**config.mk**
```make
export PLATFORM = ihp-sg13g2
export DESIGN_NAME = monitor_buffer
export DESIGN_NICKNAME = d
export VERILOG_FILES = /design/src/rtl/monitor_buffer.sv
export SDC_FILE = /design/constraint.sdc
export NUM_CORES = 1
export LEC_CHECK = 0
export BUFFER_PORTS_ARGS = -buffer_cell sg13g2_buf_2
export CAP_MARGIN = 25
export CORE_UTILIZATION = 41
export CTS_BUF_LIST = sg13g2_buf_8
export CTS_CLUSTER_SIZE = 7
export DETAILED_ROUTE_END_ITERATION = 8
export PLACE_DENSITY = 0.62
export SYNTH_ARGS = -nofsm -noshare
export SYNTH_HDL_FRONTEND = slang
export SYNTH_SLANG_ARGS = --single-unit
export TNS_END_PERCENT = 30
```
**constraint.sdc**
```tcl
create_clock -name clk -period 2.2 [get_ports clk]
set_input_delay 0.66 -clock clk [delete_from_list [all_inputs] [get_ports clk]]
set_output_delay 0.66 -clock clk [all_outputs]
set_load 0.1 [all_outputs]
```
**src/rtl/monitor_buffer.sv**
```systemverilog
// rtl/monitor_buffer.sv - occupancy FSM, event pulses, saturating counters and alarm for the buffer/timer stage
module monitor_buffer #(
  parameter int FULL_LEVEL = 12,
  parameter int TIMER_MAX  = 27,
  parameter int ALARM_HOLD = 3
) (
  input  logic       clk,
  input  logic       reset,
  input  logic [3:0] count_in,
  input  logic [4:0] timer_in,
  input  logic       ack,
  output logic [1:0] state,
  output logic       full,
  output logic       alarm,
  output logic       wrap_pulse,
  output logic       drop_pulse,
  output logic       tick_pulse,
  output logic [7:0] cycles,
  output logic [7:0] frames,
  output logic       error
);

  typedef enum logic [1:0] {IDLE = 2'd0, FILLING = 2'd1, FULL = 2'd2, ALARM = 2'd3} state_t;

  localparam logic [3:0] FULL_C = 4'(FULL_LEVEL);
  localparam logic [4:0] TMAX_C = 5'(TIMER_MAX);
  localparam logic [4:0] HOLD_C = 5'(ALARM_HOLD);

  state_t     st, st_nxt, st_base;
  logic [3:0] count_q, hold_cnt, hold_nxt;
  logic [4:0] timer_q;
  logic       c_full, c_zero, c_over, t_over;
  logic       wrap_ev, drop_ev, tick_ev, hold_hit, ack_alarm;

  assign c_full    = (count_in == FULL_C);
  assign c_zero    = (count_in == 4'd0);
  assign c_over    = (count_in > FULL_C);
  assign t_over    = (timer_in > TMAX_C);
  assign wrap_ev   = (count_q == FULL_C) && c_zero;
  assign drop_ev   = (count_q != 4'd0) && (count_q < FULL_C) && c_zero;
  assign tick_ev   = (timer_q == TMAX_C) && (timer_in == 5'd0);
  assign hold_hit  = ({1'b0, hold_cnt} + 5'd1) >= HOLD_C;
  assign ack_alarm = (st == ALARM) && ack;

  always_comb begin
    st_base = FILLING;
    if (c_zero)      st_base = IDLE;
    else if (c_full) st_base = FULL;

    st_nxt = st_base;
    if (st == ALARM) begin
      if (!ack) st_nxt = ALARM;
    end else if (c_full && hold_hit) begin
      st_nxt = ALARM;
    end

    // acknowledge restarts the full-duration count even if the buffer stays full
    hold_nxt = 4'd0;
    if (!ack_alarm && c_full) hold_nxt = (hold_cnt == 4'hF) ? 4'hF : hold_cnt + 4'd1;
  end

  always_ff @(posedge clk or negedge reset) begin
    if (!reset) begin
      count_q    <= 4'd0;
      timer_q    <= 5'd0;
      hold_cnt   <= 4'd0;
      st         <= IDLE;
      full       <= 1'b0;
      alarm      <= 1'b0;
      wrap_pulse <= 1'b0;
      drop_pulse <= 1'b0;
      tick_pulse <= 1'b0;
      cycles     <= 8'd0;
      frames     <= 8'd0;
      error      <= 1'b0;
    end else begin
      count_q    <= count_in;
      timer_q    <= timer_in;
      hold_cnt   <= hold_nxt;
      st         <= st_nxt;
      full       <= c_full;
      alarm      <= (st_nxt == ALARM);
      wrap_pulse <= wrap_ev;
      drop_pulse <= drop_ev;
      tick_pulse <= tick_ev;
      if (wrap_ev && cycles != 8'hFF) cycles <= cycles + 8'd1;
      if (tick_ev && frames != 8'hFF) frames <= frames + 8'd1;
      error      <= error | c_over | t_over;
    end
  end

  assign state = st;

endmodule

```
* Word-level counts from Yosys, hierarchy flattened
Cells that the tools add are included.
** Word-level totals
- Memory bits (writable) :: 0
- Word-level logic and storage cells :: 50
- Memory bits (read-only) :: 0
- Bits in latches :: 0
- Input port bits :: 12
- Bits in registers :: 37
- Memories :: 0
- Output and inout port bits :: 24
** Operators by class
- Reduce and logical (&&, ||, !) cells :: 13
- Shift operators :: 0
- Add/sub/neg operators :: 4
- Multiply operators :: 0
- Multiplexer cells :: 7
- Bitwise operators :: 2
- Order comparisons :: 4
- Eq/ne operators :: 8
- Div/mod/pow operators :: 0
** Operators by type and width (count)
- 8-bit by 1-bit adder with 8-bit output, second input constant :: 2
- 8-bit != test, second input constant :: 2
- 4-bit == test, second input constant :: 3
- 2-bit 2-to-1 mux :: 5
- 1-bit logical AND :: 9
- 4-bit 2-to-1 mux :: 2
- 4-bit by 1-bit adder with 5-bit output, second input constant :: 1
- 5-bit == test, second input constant :: 1
- 5-bit by 2-bit greater-or-equal comparator with 1-bit output, second input constant :: 1
- 5-bit greater-than comparator, second input constant :: 1
- 5-bit logical NOT :: 1
- 4-bit by 1-bit adder with 4-bit output, second input constant :: 1
- 2-bit == test, second input constant :: 2
- 4-bit greater-than comparator, second input constant :: 1
- 4-bit logical NOT :: 1
- 4-bit < comparator, second input constant :: 1
- 4-bit nonzero test :: 1
- 1-bit bitwise OR :: 2
- 1-bit logical NOT :: 1

* Depth between registers and ports, before layout
Gate-level depths: netlist of the first run.
- Word-level depth :: 6
- Depth in mapped cells :: 5
- Gate-level depth less buffers :: 5

* Worst setup path after synthesis of the first run
Ideal clock, no wire load.
- Path type :: input to register
- From :: in timer_in[4]
- To :: reg frames[6]
- Path slack :: 0.653 ns
- Arrival time :: 1.420 ns
- Setup time :: 0.126 ns
- Cell stages on the path :: 4
- Path buffers :: 0
- Required time :: 2.074 ns
- Cells stage by stage :: or4_1 > or4_1 > nor3_1 > mux2_1
** On the way
- Cells in the longest elaborated chain, start to end :: 3
** RTL lines
- from (decl) :: line 10 : input logic [4:0] timer_in,
- 5-bit logical NOT :: line 41 : assign tick_ev = (timer_q == TMAX_C) && (timer_in == 5'd0);
- 1-bit logical AND :: line 41
- 1-bit logical AND :: line 87 : if (tick_ev && frames != 8'hFF) frames <= frames + 8'd1;
- to (signal assigned) :: line 87
- to (decl) :: line 19 : output logic [7:0] frames,
No other way between the ends.
A chain may end at the register's enable or synchronous reset.

* Worst setup path in the final report of the first run
- From :: in count_in[0]
- To :: reg cycles[6]
** On the way
- Cells in the longest elaborated chain, start to end :: 3
** RTL lines
- from (decl) :: line 9 : input logic [3:0] count_in,
- 4-bit logical NOT :: line 36 : assign c_zero = (count_in == 4'd0);
- 1-bit logical AND :: line 39 : assign wrap_ev = (count_q == FULL_C) && c_zero;
- via wrap_ev :: line 33 : logic wrap_ev, drop_ev, tick_ev, hold_hit, ack_alarm;
- 1-bit logical AND :: line 86 : if (wrap_ev && cycles != 8'hFF) cycles <= cycles + 8'd1;
- to (signal assigned) :: line 86
- to (decl) :: line 18 : output logic [7:0] cycles,
The timed path passes the listed nets, and every way through them passes these cells.

==> summary.md, run 1 <==
| Metric | Value |
|---|---|
| Max Cap Violations | 0 |
| Total CTS buffers | 9 |
| Crit-path cells | buf_2 -> nor4_2 -> nand3_1 -> inv_2 -> nand4_1 -> mux2_1 |
| Clock Skews | 0.00354 ns |
| Crit Path Max Fanout | 5 |
| Pleak | 0.212 uW |
| Tightest Pin Transition | 0.228 ns |
| Max Root-Sink Buffers | 2 |
| Core box area | 0.00644 mm^2 |
| Syn Inst Count | 131 |
| Drt wl/cell | 23.8 um |
| Post-synth top cells | 37 x dfrbpq_1, 10 x inv_1, 9 x nand3_1, 8 x nand2_1, 8 x nor2_1 |
| Root Buffer | buf_8 |
| Outcome | completed |
| Peak Freq | 639 MHz |
| Well Taps | 0 |
| Unique masters post-synth | 22 |
| Vias | 1067 |
| Nets | 194 |
| Die height | 117 um |
| Vias in the first global route | 1116 |
| Slew headroom | 0.909 |
| Mapped Nets | 143 |
| Post-synthesis sequential area ratio | 0.662 |
| Worst-Skew Late Latency | 0.17 ns |
| DR iter-0 viols | 50 |
| Worst path slowest cell | nand3_1 |
| Postcts setup bufs | 0 |
| Die X | 117 um |
| Placed cells | 171 |
| Yosys reg bits | 37 |
| Std-Cell Rows | 21 |
| Largest net degree at the start of global routing | 9 |
| Ports | 36 |
| Pre-CTS setup slack | 0.459 ns |
| Largest stage delay on the critical path | 0.22 ns |
| Post-route ant nets | 0 |
| Post-route insts no fill | 183 |
| Antenna violations before repair | 0 |
| Total Routing Usage GR | 0.0486 |
| Final Power | 1460 uW |
| Drt first pass iters | 4 |
| CTS H-tree depth | 3 |
| Worst hold path class | reg2reg |
| Worst vdd ir | 1.37 mV |
| Post-CTS resize count | 0 |
| Clk pin slew, worst setup/hold paths | 0.03 ns |
| Drc violations | 0 |
| Top cell type's share of synthesized area | 0.662 |
| RSZ-0062 raised after global routing | false |
| Clock sinks | 37 |
| Diode count | 0 |
| Die area | 0.0136 mm^2 |
| Startpoint types | input pin |
| Most numerous cell in the Yosys netlist | dfrbpq_1 |
| Max-fanout violation count | 0 |
| Mean Syn Cell Area | 20.9 um^2 |
| Post-route clock period utilization | 0.712 |
| Final hold violation count | 0 |
| Max Slew Vio Count | 0 |
| Via/cell ratio | 5.83 |
| TritonCTS clock tree | done |
| Number of synthesis warnings | 1 |
| Required time of the critical path | 2.25 ns |
| Hold buffers post-CTS | 0 |
| Main synth FF type | dfrbpq_1 |
| Setup tns final | 0 ns |
| Area grow syn2layout | 21.4% |
| Share of cells above drive strength 1 | 0.262 |
| GR Overflow Total | 0 |
| # setup viols final | 0 |
| Final min period | 1.57 ns |
| Initial core utilization | 0.425 |
| Worst setup EP type | register |
| Port bufs | 35 |
| First-pass GRT wire length | 7.08 mm |
| Critical path class | in2reg |
| RePlAce Congestion | 0.536 |
| DP HPWL | 3.35 mm |
| Top cells by area, synth | dfrbpq_1 66%, mux2_1 3.3%, nand3_1 3.0% |
| WHS | 0.300 ns |
| Arr. time, crit path | 1.62 ns |
| WL final | 4.36 mm |
| Largest area contributor in the netlist | dfrbpq_1 |
| Setup WS post-layout | 0.634 ns |
| Mapped Area | 0.00274 mm^2 |
| Pwr per Cell Area | 441 mW/mm^2 |
[flip-flops by register name, indices dropped and copies added, names as in the netlist]
signal and cells:
count_q 4, hold_cnt 4, drop_pulse 1, timer_q 5, frames 8, state 2
alarm 1, cycles 8, tick_pulse 1, wrap_pulse 1, full 1, error 1
[cells by family after synthesis]
group           Yosys count  share of synthesized area
simple gates             56                      0.194
mux                       5                     0.0332
xor+xnor                  7                     0.0371
buf+inv                  12                     0.0252
flops                    37                      0.662
compound gates           14                     0.0477
[power by group]
group	switching [uW]	internal [uW]
Combinational	50.0	16.3
Clock	177	304
Sequential	6.66	910
[cells in the final DEF (no fill, tap or decap), drive strengths merged]
cell,count
nand3b,2
nor2,8
nand2,8
mux2,5
nand2b,4
and4,2
buf,49
a21oi,7
or4,2
xor2,3
nand4,3
dfrbpq,37
and2,3
or2,4
nor3,7
o21ai,6
nor4,4
a21o,1
inv,15
xnor2,4
nand3,9
[layer usage]
metal | up-vias | part of all wire | wire length, um | track usage
Metal5 | - | 0 | 0 | 0
Metal3 | 4 | 0.47 | 2070 | 0.0826
Metal1 | 581 | - | - | -
Metal2 | 482 | 0.52 | 2280 | 0.116
Metal4 | 0 | 0.0016 | 7 | 0
[per-stage QoR]
step,instance area (um^2),utilization
floorplan,2740,-
global placement,3090,0.480
detailed placement,3090,0.480
CTS,3320,0.516
global route,3320,0.516
finish,3320,0.516
[cell type report]
type	instances	area (um^2)
inverters	12	68.9
fillers	368	3120
flip-flops and latches	37	1810
clock inverters	3	16.3
repair buffers	40	356
clock buffers	9	212
multi-input cells	82	855
[critical path, delay by kind of cell]
kind,cells,cell delay (ns)
and+or+nand+nor,3,0.62
muxes,1,0.17
buffers and inverters,2,0.16
[final timing paths]
| path | from | to | slack, ns | cells past startpoint |
|---|---|---|---|---|
| worst min register to register | cycles[3] | cycles[3] | 0.30 | 1 |
| max in group asynchronous | reset | frames[3] | 1.03 | 3 |
| worst max-delay path | count_in[0] | cycles[6] | 0.63 | 6 |
| worst max register to register | timer_q[4] | frames[6] | 1.18 | 4 |
| min in group asynchronous | reset | cycles[3] | 0.70 | 1 |
| worst min-delay path | cycles[3] | cycles[3] | 0.30 | 1 |
No activity file was read; power rests on OpenSTA's default activity.
==> run 2, diff against run 1 <==
Settings changed: PLACE_DENSITY 0.62 to 0.64.
Clock period 2.2 ns to 1.4 ns, I/O delays scaled along.
==> run 2 against run 1 <==
Effect of this change:
- clock power rose by 55%
- sequential power rose by 57%
- utilization rose by 0.65 points
- global-route usage barely moved
- die area did not move
- sequential share of layout area fell by 0.68 points
- critical path depth fell by 1
- combinational power rose by 60%
- register-to-register slack got worse by 0.76 ns
- power rose by 57%
- non-clock buffer count rose by 6
- critical path type unchanged
- critical endpoint is now frames[6]
==> summary.md, run 2 (synthesized netlist as in run 1, its figures left out) <==
| Metric | Value |
|---|---|
| Via/cell ratio | 5.66 |
| Fill cells | 357 |
| Buf/Inv on CP | 1 |
| Slew headroom | 0.907 |
| CTS H-tree depth | 3 |
| Worst path slowest cell | or4_1 |
| DR iter-0 viols | 38 |
| Sequential power share | 0.629 |
| Startpoint types | input pin |
| # setup viols final | 0 |
| Required time of the critical path | 1.45 ns |
| Clock Skews | 0.00215 ns |
| Pwr per Cell Area | 682 mW/mm^2 |
| Max-fanout violation count | 0 |
| Area grow syn2layout | 22.9% |
| Initial core utilization | 0.425 |
| Port bufs | 35 |
| WL final | 4.39 mm |
| Largest stage delay on the critical path | 0.24 ns |
| Worst-Skew Late Latency | 0.17 ns |
| RSZ-0062 raised after global routing | false |
| Worst vdd ir | 5.38 mV |
| Max Root-Sink Buffers | 2 |
| First-pass GRT wire length | 7.19 mm |
| Post-CTS resize count | 0 |
| Antenna violations before repair | 0 |
| Pre-CTS setup slack | -0.0163 ns |
| Arr. time, crit path | 1.28 ns |
| CP dominant cell by count | or4_1 |
| Tightest Pin Transition | 0.234 ns |
| Max Slew Vio Count | 0 |
| Final hold violation count | 0 |
| Outcome | completed |
| Vias in the first global route | 1136 |
| Top flop regs | cycles: 8 flops, frames: 8 flops, timer_q: 5 flops |
| CP top delay family | simple AND/OR/NAND/NOR gates |
| Root Buffer | buf_8 |
| TritonCTS clock tree | done |
| Postcts setup bufs | 0 |
| Total Routing Usage GR | 0.0489 |
| NetSw | 359 uW |
| Post-route ant nets | 0 |
| Total CTS buffers | 9 |
| Nets | 200 |
| Crit-path cells | buf_2 -> or4_1 -> or4_1 -> nor3_1 -> mux2_1 |
| Placement Cell Area | 0.00313 mm^2 |
| GR Overflow Total | 0 |
| Die area | 0.0136 mm^2 |
| Worst setup EP type | register |
| Die X | 117 um |
| Die height | 117 um |
| Worst hold path class | reg2reg |
| Drt wl/cell | 23.2 um |
| Peak Freq | 809 MHz |
| DP HPWL | 3.39 mm |
| Clock power share | 0.325 |
| Drt first pass iters | 4 |
| Well Taps | 0 |
| Diode count | 0 |
| Vias | 1069 |
| Core box area | 0.00644 mm^2 |
| Drc violations | 0 |
| Setup WS post-layout | 0.164 ns |
| Post-route clock period utilization | 0.883 |
| Hold buffers post-CTS | 0 |
| Std-Cell Rows | 21 |
| Max Cap Violations | 0 |
| Combinational Power Share | 0.046 |
| RePlAce Congestion | 0.547 |
| Share of cells above drive strength 1 | 0.249 |
| Post-route cell area | 0.00336 mm^2 |
| Leading cell types in the layout, fill and taps excluded | 37 x dfrbpq_1, 35 x buf_2, 13 x inv_1, 11 x buf_1 |
| Clk pin slew, worst setup/hold paths | 0.02 ns |
| Crit Path Max Fanout | 4 |
| Pint | 1930 uW |
| Largest net degree at the start of global routing | 9 |
| Final min period | 1.24 ns |
| Clock sinks | 37 |
| Pleak | 0.212 uW |
| Commonest non-fill, non-tap cell in the layout | dfrbpq_1 |
| Critical path class | in2reg |
| Net Sw Frac | 0.156 |
| Ports | 36 |
run 2: final cells by class:
| type | instances | area (um^2) | area share |
|---|---|---|---|
| multi-input combinational | 82 | 855 | 0.254 |
| timing repair buffer | 46 | 397 | 0.118 |
| sequential | 37 | 1810 | 0.539 |
| clock buffer | 9 | 212 | 0.0631 |
| clock inverter | 3 | 16.3 | 0.00486 |
| inverter | 12 | 68.9 | 0.0205 |
run 2: worst paths after layout:
| check | start | to | slack [ns] | cells after the start |
|---|---|---|---|---|
| setup / recovery | timer_in[4] | frames[6] | 0.16 | 5 |
| hold / removal | cycles[1] | cycles[1] | 0.30 | 1 |
| setup reg to reg | timer_q[0] | frames[6] | 0.42 | 4 |
| hold reg to reg | cycles[1] | cycles[1] | 0.30 | 1 |
| max in group asynchronous | reset | state[1] | 0.61 | 2 |
| min in group asynchronous | reset | timer_q[2] | 0.48 | 1 |
run 2: metal layers:
metal / wire length [um] / vias up / track usage
Metal4: 32 / 0 / 0
Metal3: 2050 / 8 / 0.0795
Metal2: 2300 / 459 / 0.122
Metal5: 0 / - / 0
Metal1: - / 602 / -
run 2: power groups by stage:
stage / registers (uW) / clock network, uW / logic (uW)
2_1_floorplan: 1500 / 0 / 13.7
5_1_grt: 1440 / 806 / 114
3_5_place_dp: 1450 / 0 / 107
6_report: 1440 / 745 / 106
4_1_cts: 1440 / 761 / 107
3_3_place_gp: 1450 / 0 / 105
run 2: metrics by stage:
| step | hold WS (ns) | total power [uW] | utilization | std cells | TNS (ns) |
|---|---|---|---|---|---|
| after floorplan | 0.290 | 1510 | - | 131 | 0 |
| after global placement | 0.286 | 1560 | 0.487 | 177 | -0.0147 |
| after detailed placement | 0.291 | 1560 | 0.487 | 177 | -0.0163 |
| after CTS | 0.304 | 2310 | 0.522 | 189 | 0 |
| after global routing | 0.316 | 2360 | 0.522 | 189 | 0 |
| final | 0.301 | 2290 | 0.522 | 189 | 0 |
run 2: worst reg2reg max path: cells and delay by family (launching register included):
family | cells | stage delay [ns]
DFF | 1 | 0.17
muxes | 1 | 0.19
and+or+nand+nor | 3 | 0.50
